===== src/rtl/riscv_ctrl_pkg.sv =====
// Shared definitions for the multicycle RV32I control unit.
// Contents: FSM state enum, opcode constants, alu_op / alu_control codes,
// datapath mux select codes and an immediate-format decode helper.
package riscv_ctrl_pkg;

  typedef enum logic [3:0] {
    S_FETCH    = 4'd0,
    S_DECODE   = 4'd1,
    S_MEMADR   = 4'd2,
    S_MEMREAD  = 4'd3,
    S_MEMWB    = 4'd4,
    S_MEMWRITE = 4'd5,
    S_EXECR    = 4'd6,
    S_EXECI    = 4'd7,
    S_ALUWB    = 4'd8,
    S_BEQ      = 4'd9,
    S_JAL      = 4'd10
  } state_t;

  localparam logic [6:0] OP_LW  = 7'b0000011;
  localparam logic [6:0] OP_SW  = 7'b0100011;
  localparam logic [6:0] OP_R   = 7'b0110011;
  localparam logic [6:0] OP_I   = 7'b0010011;
  localparam logic [6:0] OP_JAL = 7'b1101111;
  localparam logic [6:0] OP_BEQ = 7'b1100011;

  // Internal code from the FSM to the ALU decoder.
  localparam logic [1:0] ALUOP_ADD   = 2'b00;
  localparam logic [1:0] ALUOP_SUB   = 2'b01;
  localparam logic [1:0] ALUOP_FUNCT = 2'b10;

  localparam logic [2:0] ALU_ADD = 3'b000;
  localparam logic [2:0] ALU_SUB = 3'b001;
  localparam logic [2:0] ALU_AND = 3'b010;
  localparam logic [2:0] ALU_OR  = 3'b011;
  localparam logic [2:0] ALU_SLT = 3'b101;

  localparam logic [1:0] RES_ALUOUT    = 2'b00;
  localparam logic [1:0] RES_DATA      = 2'b01;
  localparam logic [1:0] RES_ALURESULT = 2'b10;

  localparam logic [1:0] SRCA_PC    = 2'b00;
  localparam logic [1:0] SRCA_OLDPC = 2'b01;
  localparam logic [1:0] SRCA_RS1   = 2'b10;

  localparam logic [1:0] SRCB_RS2  = 2'b00;
  localparam logic [1:0] SRCB_IMM  = 2'b01;
  localparam logic [1:0] SRCB_FOUR = 2'b10;

  localparam logic [1:0] IMM_I = 2'b00;
  localparam logic [1:0] IMM_S = 2'b01;
  localparam logic [1:0] IMM_B = 2'b10;
  localparam logic [1:0] IMM_J = 2'b11;

  // Immediate format depends only on the opcode, never on the state.
  function automatic logic [1:0] imm_sel(input logic [6:0] op);
    case (op)
      OP_SW:   return IMM_S;
      OP_BEQ:  return IMM_B;
      OP_JAL:  return IMM_J;
      default: return IMM_I;
    endcase
  endfunction

endpackage


===== src/rtl/alu_decoder.sv =====
// ALU decoder: maps the FSM's alu_op plus instruction fields to an ALU
// operation code.
// Ports: alu_op (from FSM), funct3, op_b5 (instr[5]), funct7b5 (instr[30]),
//        alu_control (3-bit code, zero-extended to ALU_CTRL_W).
module alu_decoder
  import riscv_ctrl_pkg::*;
#(
  parameter int ALU_CTRL_W = 3
) (
  input  logic [1:0]            alu_op,
  input  logic [2:0]            funct3,
  input  logic                  op_b5,
  input  logic                  funct7b5,
  output logic [ALU_CTRL_W-1:0] alu_control
);

  logic [2:0] ctrl;

  always_comb begin
    ctrl = ALU_ADD;
    case (alu_op)
      ALUOP_ADD: ctrl = ALU_ADD;
      ALUOP_SUB: ctrl = ALU_SUB;
      ALUOP_FUNCT: begin
        case (funct3)
          // Only R-type (op[5]=1) can subtract; addi ignores instr[30].
          3'b000:  ctrl = (op_b5 && funct7b5) ? ALU_SUB : ALU_ADD;
          3'b010:  ctrl = ALU_SLT;
          3'b110:  ctrl = ALU_OR;
          3'b111:  ctrl = ALU_AND;
          default: ctrl = ALU_ADD;
        endcase
      end
      default: ctrl = ALU_ADD;
    endcase
  end

  assign alu_control = ALU_CTRL_W'(ctrl);

endmodule


===== src/rtl/multicycle_control_fsm.sv =====
// Multicycle RV32I control unit: Moore FSM sequencing fetch / decode /
// execute / memory / writeback, with built-in ALU and immediate decoders.
// Inputs:  clk, reset (sync, active-high), op, funct3, funct7b5, zero,
//          mem_ready (memory access completes this cycle).
// Outputs: pc_write, adr_src, mem_write, ir_write, result_src, alu_src_a,
//          alu_src_b, alu_control, imm_src, reg_write, illegal_instr,
//          state_o (debug view of the current state).
module multicycle_control_fsm
  import riscv_ctrl_pkg::*;
#(
  parameter bit MEM_HANDSHAKE = 1'b1,
  parameter int ALU_CTRL_W    = 3,
  parameter int STATE_W       = 4
) (
  input  logic                  clk,
  input  logic                  reset,
  input  logic [6:0]            op,
  input  logic [2:0]            funct3,
  input  logic                  funct7b5,
  input  logic                  zero,
  input  logic                  mem_ready,
  output logic                  pc_write,
  output logic                  adr_src,
  output logic                  mem_write,
  output logic                  ir_write,
  output logic [1:0]            result_src,
  output logic [1:0]            alu_src_a,
  output logic [1:0]            alu_src_b,
  output logic [ALU_CTRL_W-1:0] alu_control,
  output logic [1:0]            imm_src,
  output logic                  reg_write,
  output logic                  illegal_instr,
  output logic [STATE_W-1:0]    state_o
);

  state_t     state_reg, state_next;
  logic       mem_rdy;
  logic       pc_update, branch;
  logic       ir_write_raw, mem_write_raw, reg_write_raw, illegal_raw;
  logic [1:0] alu_op;

  assign mem_rdy = MEM_HANDSHAKE ? mem_ready : 1'b1;

  // State register.
  always_ff @(posedge clk) begin
    if (reset) state_reg <= S_FETCH;
    else       state_reg <= state_next;
  end

  // Next-state logic.
  always_comb begin
    state_next = state_reg;
    case (state_reg)
      S_FETCH:    state_next = mem_rdy ? S_DECODE : S_FETCH;
      S_DECODE: begin
        case (op)
          OP_LW, OP_SW: state_next = S_MEMADR;
          OP_R:         state_next = S_EXECR;
          OP_I:         state_next = S_EXECI;
          OP_JAL:       state_next = S_JAL;
          OP_BEQ:       state_next = S_BEQ;
          default:      state_next = S_FETCH;
        endcase
      end
      S_MEMADR:   state_next = (op == OP_LW) ? S_MEMREAD : S_MEMWRITE;
      S_MEMREAD:  state_next = mem_rdy ? S_MEMWB : S_MEMREAD;
      S_MEMWB:    state_next = S_FETCH;
      S_MEMWRITE: state_next = mem_rdy ? S_FETCH : S_MEMWRITE;
      S_EXECR,
      S_EXECI,
      S_JAL:      state_next = S_ALUWB;
      S_ALUWB,
      S_BEQ:      state_next = S_FETCH;
      default:    state_next = S_FETCH;
    endcase
  end

  // Output logic (Moore, except the memory-ready qualification in FETCH).
  always_comb begin
    adr_src       = 1'b0;
    result_src    = RES_ALUOUT;
    alu_src_a     = SRCA_PC;
    alu_src_b     = SRCB_RS2;
    alu_op        = ALUOP_ADD;
    pc_update     = 1'b0;
    branch        = 1'b0;
    ir_write_raw  = 1'b0;
    mem_write_raw = 1'b0;
    reg_write_raw = 1'b0;
    illegal_raw   = 1'b0;
    case (state_reg)
      S_FETCH: begin
        alu_src_b    = SRCB_FOUR;
        result_src   = RES_ALURESULT;
        ir_write_raw = mem_rdy;
        pc_update    = mem_rdy;
      end
      S_DECODE: begin
        alu_src_a = SRCA_OLDPC;
        alu_src_b = SRCB_IMM;
        case (op)
          OP_LW, OP_SW, OP_R, OP_I, OP_JAL, OP_BEQ: illegal_raw = 1'b0;
          default:                                  illegal_raw = 1'b1;
        endcase
      end
      S_MEMADR: begin
        alu_src_a = SRCA_RS1;
        alu_src_b = SRCB_IMM;
      end
      S_MEMREAD: adr_src = 1'b1;
      S_MEMWB: begin
        result_src    = RES_DATA;
        reg_write_raw = 1'b1;
      end
      S_MEMWRITE: begin
        adr_src       = 1'b1;
        mem_write_raw = 1'b1;
      end
      S_EXECR: begin
        alu_src_a = SRCA_RS1;
        alu_op    = ALUOP_FUNCT;
      end
      S_EXECI: begin
        alu_src_a = SRCA_RS1;
        alu_src_b = SRCB_IMM;
        alu_op    = ALUOP_FUNCT;
      end
      S_ALUWB: reg_write_raw = 1'b1;
      S_BEQ: begin
        alu_src_a = SRCA_RS1;
        alu_op    = ALUOP_SUB;
        branch    = 1'b1;
      end
      S_JAL: begin
        alu_src_a = SRCA_OLDPC;
        alu_src_b = SRCB_FOUR;
        pc_update = 1'b1;
      end
      default: ;
    endcase
  end

  // Reset gates every architectural write combinationally, so asserting it
  // mid-instruction suppresses the write in that same cycle.
  assign pc_write      = (pc_update | (branch & zero)) & ~reset;
  assign ir_write      = ir_write_raw  & ~reset;
  assign mem_write     = mem_write_raw & ~reset;
  assign reg_write     = reg_write_raw & ~reset;
  assign illegal_instr = illegal_raw   & ~reset;

  assign imm_src = imm_sel(op);
  assign state_o = STATE_W'(state_reg);

  alu_decoder #(
    .ALU_CTRL_W(ALU_CTRL_W)
  ) u_alu_decoder (
    .alu_op     (alu_op),
    .funct3     (funct3),
    .op_b5      (op[5]),
    .funct7b5   (funct7b5),
    .alu_control(alu_control)
  );

endmodule


===== config.mk =====
export PLATFORM = asap7
export DESIGN_NAME = multicycle_control_fsm
export DESIGN_NICKNAME = d
export VERILOG_FILES = /design/src/rtl/riscv_ctrl_pkg.sv /design/src/rtl/alu_decoder.sv /design/src/rtl/multicycle_control_fsm.sv
export SDC_FILE = /design/constraint.sdc
export NUM_CORES = 1
export LEC_CHECK = 0
export ABC_AREA = 1
export BUFFER_PORTS_ARGS = -buffer_cell BUFx2_ASAP7_75t_R
export CAP_MARGIN = 20
export CELL_PAD_IN_SITES_DETAIL_PLACEMENT = 1
export CELL_PAD_IN_SITES_GLOBAL_PLACEMENT = 1
export CORE_UTILIZATION = 33
export CORNER = WC
export DETAILED_ROUTE_END_ITERATION = 10
export GPL_TIMING_DRIVEN = 0
export PLACE_DENSITY = 0.76
export SETUP_SLACK_MARGIN = 40.0
export SLEW_MARGIN = 20
export SYNTH_ARGS = -nofsm -noshare
export SYNTH_HDL_FRONTEND = slang
export SYNTH_HIERARCHICAL = 1
export SYNTH_MINIMUM_KEEP_SIZE = 0
export SYNTH_SLANG_ARGS = --single-unit

===== constraint.sdc =====
# times in ps, capacitances in fF
create_clock -name clk -period 280 [get_ports clk]
set_input_delay 28 -clock clk [delete_from_list [all_inputs] [get_ports clk]]
set_output_delay 28 -clock clk [all_outputs]
set_load 0.5 [all_outputs]

# Word level (Yosys, flattened, before mapping)
# Cells that the tools add are included.
[totals]
ff_bits = 4
input_bits = 15
out_inout_bits = 21
word_cells = 65
[op_classes]
n_eq_ne = 21
mux = 22
n_bitwise = 8
reduce_logical = 13
[ops]
columns = ["op", "count"]
rows = [
  ["$pmux 4 s6", 1],
  ["$pmux 4 s5", 1],
  ["$eq 4x3->1 const B", 4],
  ["$pmux 2 s2", 4],
  ["$eq 7x6->1 const B", 2],
  ["$eq 7x7->1 const B", 2],
  ["$eq 4x4->1 const B", 3],
  ["$pmux 3 s4", 1],
  ["$reduce_or 2->1", 6],
  ["$mux 1", 9],
  ["$mux 3", 3],
  ["$eq 4x2->1 const B", 2],
  ["$eq 7x2->1 const B", 1],
  ["$eq 7x5->1 const B", 1],
  ["$and 1x1->1", 6],
  ["$eq 3x3->1 const B", 2],
  ["$pmux 2 s3", 1],
  ["$pmux 3 s2", 1],
  ["$reduce_or 3->1", 2],
  ["$reduce_or 6->1", 1],
  ["$eq 4x1->1 const B", 1],
  ["$logic_not 4->1", 1],
  ["$reduce_or 4->1", 1],
  ["$eq 3x2->1 const B", 1],
  ["7 further kinds", 7],
]

# Longest topological paths before layout
# Gate-level depths: netlist (run 1).
[depth]
ltp_word = 5
ltp_mapped = 8
depth_no_buf = 8

# By module
# Netlist (run 1), hierarchy kept.
[by_module_without_submodules]
columns = ["mod", "n_inst", "cells_per_inst", "area_each_um2", "seq_area_each_um2"]
rows = [
  ["multicycle_control_fsm", 1, 95, 10.396, 1.166],
  ["alu_decoder", 1, 12, 1.196, 0.000],
]

# Worst setup path after synthesis (run 1)
# No wires, ideal clock.
[synth_path]
path_kind = "flip-flop to output port"
startpoint = "register state_reg[0], in the netlist state_o[0]"
endpoint = "output port alu_control[1]"
t_arrival_ps = 292.4
required_ps = 252.0
setup_slack_ps = -40.4
path_stages_with_launch = 5
n_path_buf = 0
path_cell_list = "DFFHQNx1 -> NOR2x2 -> AND2x2 -> NOR2x2 -> AND3x2"
[synth_between]
elab_chain_cells = 5
elab_cells_between_ends = 8
cone_classes = "eq/ne (5); mux (2); reduce/logical (1)"
[synth_rtl]
columns = ["element", "line_no", "text"]
rows = [
  ["from (decl)", "multicycle_control_fsm.sv:36", "state_t state_reg, state_next;"],
  ["from (signal assigned)", "multicycle_control_fsm.sv:47", "else state_reg <= state_next;"],
  ["$eq 4x3->1", "multicycle_control_fsm.sv:91", "case (state_reg)"],
  ["$reduce_or 2->1 (no line)", "n/a", ""],
  ["$pmux 2 s2 (*)", "multicycle_control_fsm.sv:91", ""],
  ["via alu_op[0]", "multicycle_control_fsm.sv:40", "logic [1:0] alu_op;"],
  ["$eq 2x2->1 or $eq 2x1->1 (tied branches)", "alu_decoder.sv:21", "case (alu_op)"],
  ["$pmux 3 s2 (*)", "alu_decoder.sv:21", ""],
  ["to (decl)", "multicycle_control_fsm.sv:29", "output logic [ALU_CTRL_W-1:0] alu_control,"],
]
# Mark *: on every way through the listed nets, which the timed path passes. The rest lies on a longest branch.

# Worst setup path after layout (run 1)
[layout_path]
startpoint = "register state_reg[0], in the netlist state_o[0]"
endpoint = "output port alu_control[2]"
# The elaborated chain is that of the path after synthesis.

==> results of run 1 <==
logic make-up (layout without fill, tap and decap cells):
logic type	after synthesis	count (layout)	share of synthesized area, %
AO/OA/AOI/OAI	24	24	24.65
buffers and inverters	18	99	11.19
flip-flops	4	4	10.06
AND/OR/NAND/NOR	61	61	54.09
tightest hold or removal path, cell delays in order:
cell                 delay [ps]
BUFx2_ASAP7_75t_R            32
AOI21x1_ASAP7_75t_R          17
NOR2x1_ASAP7_75t_R           18
AOI21x1_ASAP7_75t_R          16
stage by stage:
step	worst slack (ps)	hold WS (ps)	cell area (µm²)
finish	-99.68	43.29	20.70
global route	-105.8	45.07	20.70
CTS	-90.30	42.58	18.90
detailed placement	-79.21	96.30	15.45
global placement	-74.93	94.90	15.45
floorplan	-35.30	47.19	11.68
path summary, 6_finish.rpt:
kind                         start               endpoint  cells past startpoint
max reg2reg  state_o[1]$_SDFF_PP0_  state_o[0]$_SDFF_PP0_                      8
min reg2reg  state_o[1]$_SDFF_PP0_  state_o[0]$_SDFF_PP0_                      5
min                      mem_ready  state_o[0]$_SDFF_PP0_                      4
max          state_o[0]$_SDFF_PP0_         alu_control[2]                      6
cells in the final DEF (no fill, tap or decap), types with 3 or more instances in the layout:
cell type,synthesis,final
AND2x2_ASAP7_75t_R,8,5
AND2x4_ASAP7_75t_R,0,3
AOI21x1_ASAP7_75t_R,14,14
BUFx2_ASAP7_75t_R,1,51
BUFx3_ASAP7_75t_R,0,21
BUFx6f_ASAP7_75t_R,0,10
DFFHQNx1_ASAP7_75t_R,4,3
INVx1_ASAP7_75t_R,10,5
INVx2_ASAP7_75t_R,2,7
NAND2x1_ASAP7_75t_R,17,10
NAND2x2_ASAP7_75t_R,4,11
NOR2x1_ASAP7_75t_R,18,16
NOR2x2_ASAP7_75t_R,6,8
OAI21x1_ASAP7_75t_R,4,4
layer usage:
layer | GRT usage [%] | part of all wire (%) | up-vias
M7 | 0 | 0 | -
M6 | 0 | 0 | 0
M5 | 2.214 | 2.9 | 0
M4 | 2.342 | 6.8 | 17
M3 | 17.86 | 58 | 55
M2 | 14.34 | 32 | 669
M1 | - | - | 500
timing repair:
| item | CTS | global route |
|---|---|---|
| hold buffers | 0 | 0 |
| setup endpoints to repair | 25 | 24 |
| gates resized for setup | 29 | 23 |
| pin swaps | 20 | 15 |
| setup buffers | 28 | 14 |
layout make-up:
| class | instances | area share (%) |
|---|---|---|
| multi-input cells | 85 | 48.10 |
| repair buffers | 77 | 32.11 |
| well taps | 42 | 5.915 |
| flip-flops and latches | 4 | 5.704 |
| inverters | 16 | 5.282 |
| plain buffers | 2 | 1.479 |
| clock buffers | 4 | 1.408 |
power by group:
group | internal [mW] | switching (mW) | leakage, nW
Sequential | 0.0140 | 0.000486 | 11.0
Clock | 0.0111 | 0.00641 | 3.77
Combinational | 0.0150 | 0.0166 | 347
Total | 0.0401 | 0.0235 | 362
==> impl_metrics.json, run 1 <==
{
  "globalRouteOverflowTotal": 0,
  "synthesis.nets": 122,
  "hold_path.class": "input pin to register",
  "yosys_most_used_dff": "DFFHQNx1_ASAP7_75t_R",
  "crit_path_max_fanout": 4,
  "cts_root_buf": "BUFx2_ASAP7_75t_R",
  "seq_area_frac_synth_pct": 10.06,
  "die_x_um": 7.926,
  "vias": 1241,
  "result_of_the_run": "finished with violations",
  "ys_seq_elements": 4,
  "fillerInstances": 288,
  "fmax_mhz": 2634,
  "critical_path_required_ps": 252,
  "worstSkewPairLatency_ps": 51,
  "htree_num_levels": 1,
  "synth.top_cells.by_area": "AOI21x1_ASAP7_75t_R (14%), NOR2x1_ASAP7_75t_R (14%), NAND2x1_ASAP7_75t_R (13%)",
  "unrepaired_setup_endpoints_after_global_routing": "true",
  "timing.final.setup_violations": 20,
  "slew_violations": 0,
  "routed_via_density": 5.396,
  "drtAntennaViolNets": 0,
  "detailed_place_hpwl_um": 235.3,
  "regToRegSetupSlack_ps": -73,
  "synthDistinctLibCells": 25,
  "synthDominantAreaCellType": "AOI21x1_ASAP7_75t_R",
  "path_clk_slew_ps": 18,
  "critical_path.max_stage_delay_ps": 108,
  "diodes": 0,
  "timing.final.hold_violations": 0,
  "synth.most_common_cell": "NOR2x1_ASAP7_75t_R",
  "netlist_top_cells_count": "NOR2x1_ASAP7_75t_R (18), NAND2x1_ASAP7_75t_R (17), AOI21x1_ASAP7_75t_R (14), INVx1_ASAP7_75t_R (10), AND2x2_ASAP7_75t_R (8)",
  "ir_worst_vdd_v": 0.002946,
  "timing.critical_path.max_delay_family": "simple AND/OR/NAND/NOR gates",
  "total_power_mw": 0.06401,
  "detail_route.wl_per_cell_um": 1.787,
  "multiInputGateArea_um2": 9.958,
  "drtPass1Iterations": 2,
  "critical-path-slowest-cell": "DFFHQNx2_ASAP7_75t_R",
  "regArea_um2": 1.181,
  "gp_congestion": 0.4657,
  "clk_path_buf_depth": 2,
  "avgSynthCellArea_um2": 0.1083,
  "wl_m4_um": 28,
  "core_area_um2": 33.37,
  "cts_inserted_buffers": 3,
  "maxCapViolCount": 0,
  "largest_register_ffs": 4,
  "tritoncts_num_sinks": 4,
  "min_period_over_period_pct": 135.6,
  "async_reset_ff_share_pct": 0,
  "startpoint_type": "register",
  "wl_m3_um": 238,
  "detail_route.wirelength.m2_um": 132,
  "critical_path_class": "register to output pin",
  "port_buffers": 35,
  "synth-warning-count": 33,
  "worstPathCellList": "BUFx6f > NOR2x2 > AND2x4 > NOR2x2 > AND3x4 > BUFx6f",
  "postSynthCellCount": 107,
  "cts_tree": "built",
  "grt_pass1_vias": 1226,
  "violations": "setup timing",
  "worst_slew_pin_slew_ps": 92.65,
  "period_minus_slack_ps": 379.7,
  "grt_pass1_wl_um": 586,
  "worst_path_buffer_plus_inverter_count": 2,
  "area_growth_from_synthesis_to_final_layout_pct": 78.62,
  "routed_wirelength_um": 411,
  "timing.max_slew.rel_slack_pct": 71.05,
  "cellLeakagePower_nw": 362.0,
  "worst_setup_path_end_kind": "output pin",
  "syn_area_um2": 11.59,
  "layout.cells.non_filler": 230,
  "boundaryPins": 36,
  "die_height_um": 7.926,
  "floorplan.die_area_um2": 62.82,
  "layout-drive-gt1-share_pct": 67.02,
  "final.setup.worst_slack_ps": -99.68,
  "floorplan.initialDensity_pct": 34.73,
  "grt_start_max_net_pins": 6,
  "grt_usage_pct": 7.656,
  "placed_cells_incl_taps": 184,
  "drt_first_iter_violations": 7,
  "detail_route.drc_violations": 0,
  "finish.net_count": 204,
  "power.density_nw_per_um2": 3092,
  "layout.core_utilization_pct": 62.04,
  "finalClockSkew_ps": 2.166,
  "site_rows": 21,
  "yosys.area.top_type_share_pct": 14.09,
  "cp_data_arrival_time_ps": 352,
  "setup_tns_ps": -1583
}
Note: power is estimated with default switching activity, not from simulation.
==> run 2: changes to the inputs <==
SETUP_SLACK_MARGIN = default   (was 40.0)
==> run 2 against run 1 <==
The run still ends with setup timing unresolved. Cell area decreased by 4.6%. Critical path depth rose by 2. Largest cell class unchanged. Utilization is 2.8 points lower. Non-clock buffer count fell by 9. Highest routed layer unchanged. Worst hold slack better by 4.3 ps. Global-route usage is essentially flat. Final cell count decreased by 3.9%.
==> impl_metrics.json, run 2 (synthesis results as in run 1) <==
{
  "port_buffers": 35,
  "cts_root_buf": "BUFx2_ASAP7_75t_R",
  "drtPass1Iterations": 3,
  "layout.core_utilization_pct": 59.20,
  "post_dp_cell_area_um2": 15.45,
  "clk_path_buf_depth": 2,
  "r2r-end": "state_o[0]$_SDFF_PP0_",
  "period_minus_slack_ps": 383.3,
  "grt_pass1_vias": 1252,
  "timing.final.setup_violations": 21,
  "worst_slew_pin_slew_ps": 95.65,
  "boundaryPins": 36,
  "layout-drive-gt1-share_pct": 63.69,
  "tritoncts_num_sinks": 4,
  "layout_common_cells": "BUFx2_ASAP7_75t_R (45), BUFx3_ASAP7_75t_R (19), NOR2x1_ASAP7_75t_R (16)",
  "power_report.internal_total_mw": 0.04077,
  "min_period_over_period_pct": 136.9,
  "globalRouteOverflowTotal": 0,
  "ir_worst_vdd_v": 0.002658,
  "regToRegSetupSlack_ps": -80,
  "result_of_the_run": "finished with violations",
  "min_to": "state_o[1]$_SDFF_PP0_",
  "cts_inserted_buffers": 3,
  "slew_violations": 0,
  "fmax_mhz": 2609,
  "routed_wirelength_um": 384,
  "share_seq_of_total_power_pct": 22.7,
  "power.switching_fraction_pct": 35.87,
  "area_growth_from_synthesis_to_final_layout_pct": 70.44,
  "timing.final.hold_violations": 0,
  "drtAntennaViolNets": 0,
  "setup_tns_ps": -1571,
  "critical_path.max_stage_delay_ps": 97,
  "floorplan.initialDensity_pct": 34.73,
  "rr_worst_depth": 7,
  "power.density_nw_per_um2": 3244,
  "cellLeakagePower_nw": 331.7,
  "worstSkewPairLatency_ps": 52,
  "vias": 1163,
  "die_x_um": 7.926,
  "detail_route.drc_violations": 0,
  "startpoint_type": "register",
  "worstPathCellList": "BUFx3 > NOR2x2 > NAND2x2 > INVx2 > INVx2 > NOR2x2 > AND3x2 > BUFx3",
  "die_height_um": 7.926,
  "timing.rr.start": "state_o[3]$_SDFF_PP0_",
  "critical-path-slowest-cell": "DFFHQNx1_ASAP7_75t_R",
  "cp_data_arrival_time_ps": 355,
  "maxCapViolCount": 0,
  "drt_first_iter_violations": 10,
  "final_common_cell": "BUFx2_ASAP7_75t_R",
  "critical_path_class": "register to output pin",
  "grt_start_max_net_pins": 6,
  "path_clk_slew_ps": 20,
  "detailed_place_hpwl_um": 246.1,
  "timing.max_slew.rel_slack_pct": 70.11,
  "holdCritStartpoint": "op[6]",
  "hold_path.class": "input pin to register",
  "grt_pass1_wl_um": 587,
  "postLayoutCellArea_um2": 19.76,
  "floorplan.die_area_um2": 62.82,
  "finalClockSkew_ps": 4.147,
  "routed_via_density": 5.262,
  "detail_route.wl_per_cell_um": 1.738,
  "violations": "setup timing",
  "largest_register_ffs": 4,
  "final.setup.worst_slack_ps": -103.3,
  "gp_congestion": 0.4660,
  "crit_path_max_fanout": 4,
  "core_area_um2": 33.37,
  "holdBufCountCts": 0,
  "finish.net_count": 195,
  "cts_tree": "built",
  "diodes": 0,
  "worst_setup_path_end_kind": "output pin",
  "clockPowerShare_pct": 27.0,
  "htree_num_levels": 1,
  "power.net_switching_mw": 0.02299,
  "holdPathStages": 4,
  "grt_usage_pct": 7.634,
  "critical_path_required_ps": 252,
  "site_rows": 21,
  "share_comb_of_total_power_pct": 50.4,
  "unrepaired_setup_endpoints_after_global_routing": "true",
  "hold_slack_ps": 47.55
}
[run 2: changes by cell type in the layout (fill, tap and decap cells not counted), sizes merged]
cell	change
BUF	-9
[run 2: how the worst max path moves through the flow]
stage                     slack (ps)             end             startpoint  cells past startpoint
after floorplan                  -36  alu_control[2]  state_o[3]$_SDFF_PP0_                      7
after global placement           -75  alu_control[2]  state_o[3]$_SDFF_PP0_                      8
after detailed placement         -80  alu_control[2]  state_o[3]$_SDFF_PP0_                      8
after CTS                        -96  alu_control[1]  state_o[3]$_SDFF_PP0_                      6
after global routing            -119  alu_control[0]  state_o[2]$_SDFF_PP0_                      9
final                           -103  alu_control[1]  state_o[2]$_SDFF_PP0_                      8
[run 2: layout make-up]
class / count / area (µm²)
fill: 278 / 13.62
inverter: 16 / 1.064
clock buffer: 4 / 0.2916
timing repair buffer: 69 / 5.934
sequential: 4 / 1.181
buffer: 1 / 0.2333
multi-input combinational: 85 / 9.827
tap: 42 / 1.225
[run 2: worst max-delay path: cells and delay by family (launching register included)]
kind	cells	cell delay (ps)
buf+inv	4	100
simple gates	4	104
flops	1	97
[run 2: routing by layer]
metal	vias to the layer above	track usage (%)	wire length, µm
M1	483	-	-
M2	609	14.11	136
M3	53	18.55	207
M4	18	1.515	24
M5	0	2.286	16
M6	0	0	0
M7	-	0	0
[run 2: power by group through the flow]
stage               clock network [mW]  registers [mW]  logic (mW)
floorplan                            0          0.0154      0.0134
global placement                     0          0.0155      0.0215
detailed placement                   0          0.0155      0.0220
CTS                             0.0171          0.0145      0.0295
global route                    0.0188          0.0145      0.0337
finish                          0.0173          0.0145      0.0323
[run 2: repair_timing]
item	4_1_cts	5_1_grt
hold endpoints to repair	0	0
gates resized for setup	32	8
setup endpoints to repair	19	20
pin swaps	16	11
setup buffers	26	9
[run 2: stage by stage]
step	instances	setup slack, ps	power, mW
4_1_cts	213	-96.48	0.06119
6_report	221	-103.3	0.06409
3_5_place_dp	184	-79.82	0.03750
2_1_floorplan	107	-35.60	0.02887
5_1_grt	221	-118.6	0.06703
3_3_place_gp	184	-75.38	0.03705
==> run 3: changes to the inputs <==
TNS_END_PERCENT = 50   (was default)
==> run 3 against run 2 <==
The flow still finishes with violations (setup timing). Combinational power fell by 6%. Cell area down 3.5%. Sequential cell count is the same. Clock power down 4%. Worst setup slack gained 7.7 ps. Highest routed layer unchanged.
==> impl_metrics.json, run 3 (synthesis results as in run 1) <==
{
  "cts_inserted_buffers": 3,
  "final.setup.worst_slack_ps": -95.65,
  "detailed_place_hpwl_um": 239.1,
  "grt_pass1_wl_um": 577,
  "finalClockSkew_ps": 3.040,
  "critical_path_class": "register to output pin",
  "routed_wirelength_um": 348,
  "area_growth_from_synthesis_to_final_layout_pct": 64.53,
  "final_common_cell": "BUFx2_ASAP7_75t_R",
  "rr_worst_depth": 8,
  "ir_worst_vdd_v": 0.003035,
  "largest_register_ffs": 4,
  "unrepaired_setup_endpoints_after_global_routing": "true",
  "critical-path-slowest-cell": "DFFHQNx1_ASAP7_75t_R",
  "grt_pass1_vias": 1234,
  "worst_path_buffer_plus_inverter_count": 3,
  "core_area_um2": 33.37,
  "total_power_mw": 0.06134,
  "fillerInstances": 275,
  "cts_tree": "built",
  "finish.net_count": 189,
  "startpoint_type": "register",
  "detail_route.drc_violations": 0,
  "worstPathCellList": "BUFx12 > INVx8 > NOR2x2 > AND2x4 > NOR2x2 > AND3x2 > BUFx3",
  "clk_path_buf_depth": 2,
  "layout_common_cells": "BUFx2_ASAP7_75t_R (43), NOR2x1_ASAP7_75t_R (17), BUFx3_ASAP7_75t_R (15)",
  "diodes": 0,
  "routed_via_density": 5.177,
  "floorplan.die_area_um2": 62.82,
  "boundaryPins": 36,
  "worst_slew_pin_slew_ps": 89.07,
  "layout.core_utilization_pct": 57.14,
  "holdPathStages": 4,
  "drtPass1Iterations": 2,
  "postLayoutCellArea_um2": 19.07,
  "hold_slack_ps": 42.93,
  "period_minus_slack_ps": 375.6,
  "cp.depth": 7,
  "timing.critical_path.max_delay_family": "simple AND/OR/NAND/NOR gates",
  "die_x_um": 7.926,
  "timing.max_slew.rel_slack_pct": 72.17,
  "drt_first_iter_violations": 4,
  "hold_path.class": "input pin to register",
  "timing.final.setup_violations": 20,
  "gp_congestion": 0.4851,
  "floorplan.initialDensity_pct": 34.73,
  "tritoncts_num_sinks": 4,
  "worstSkewPairLatency_ps": 50,
  "port_buffers": 35,
  "worst_path_most_repeated_cell": "NOR2x2_ASAP7_75t_R",
  "fmax_mhz": 2662,
  "crit_path_max_fanout": 4,
  "path_clk_slew_ps": 17,
  "timing.final.hold_violations": 0,
  "setup_tns_ps": -1480,
  "globalRouteOverflowTotal": 0,
  "post_dp_cell_area_um2": 15.40,
  "cp_data_arrival_time_ps": 348,
  "vias": 1113,
  "slew_violations": 0,
  "power.density_nw_per_um2": 3216,
  "site_rows": 21,
  "die_height_um": 7.926,
  "cellLeakagePower_nw": 318.3,
  "layout-drive-gt1-share_pct": 60.69,
  "result_of_the_run": "finished with violations",
  "grt_usage_pct": 7.344,
  "violations": "setup timing",
  "maxCapViolCount": 0,
  "critical_path.max_stage_delay_ps": 82,
  "cts_root_buf": "BUFx2_ASAP7_75t_R",
  "detail_route.wl_per_cell_um": 1.619,
  "drtAntennaViolNets": 0,
  "worst_setup_path_end_kind": "output pin",
  "grt_start_max_net_pins": 6,
  "htree_num_levels": 1,
  "critical_path_required_ps": 252,
  "min_period_over_period_pct": 134.2
}
[run 3: cell count changes in the layout (fill, tap and decap cells not counted), sizes merged]
cell	change
BUF	-6
[run 3: final timing paths]
check,start,to,slack [ps]
worst max-delay path,state_o[1]$_SDFF_PP0_,alu_control[1],-96
worst min-delay path,op[6],state_o[1]$_SDFF_PP0_,43
worst max register to register,state_o[1]$_SDFF_PP0_,state_o[0]$_SDFF_PP0_,-69
worst min register to register,state_o[2]$_SDFF_PP0_,state_o[3]$_SDFF_PP0_,173
[run 3: worst register-to-register path: cells and delay by family (launching register included)]
family | cells | stage delay (ps)
simple gates | 3 | 63
buf+inv | 3 | 114
compound gates | 2 | 67
flops | 1 | 82
[run 3: metrics by stage]
| stage | std cells | setup slack, ps |
|---|---|---|
| final | 215 | -95.65 |
| after CTS | 212 | -89.37 |
| after global routing | 215 | -106.4 |
| after detailed placement | 184 | -80.80 |
| after global placement | 184 | -76.43 |
| after floorplan | 107 | -36.90 |
[run 3: per-layer routing]
metal  share of wire [%]  GRT usage (%)  wire length, µm
M7                     0              0                0
M6                     0              0                0
M5                   4.0          1.929               14
M4                   6.9          2.066               24
M3                    54          17.97              189
M2                    34          13.12              119
[run 3: where the power goes]
part / internal (mW) / switching, mW / total [mW]
combinational: 0.0144 / 0.0155 / 0.0303
clock: 0.0111 / 0.00554 / 0.0166
sequential: 0.0140 / 0.000425 / 0.0144
total: 0.0395 / 0.0215 / 0.0613
[run 3: cell type report]
type	count	area (µm²)	share of cell area [%]
plain buffers	1	0.2333	1.223
well taps	42	1.225	6.422
clock buffers	4	0.2916	1.529
inverters	16	1.050	5.505
multi-input cells	85	9.652	50.61
flip-flops and latches	4	1.181	6.193
repair buffers	63	5.438	28.52
[run 3: repair_timing]
| item | 4_1_cts | 5_1_grt |
|---|---|---|
| setup buffers | 25 | 3 |
| setup endpoints to repair | 19 | 19 |
| hold buffers | 0 | 0 |
| resized for setup | 29 | 9 |
| pin swaps | 19 | 9 |
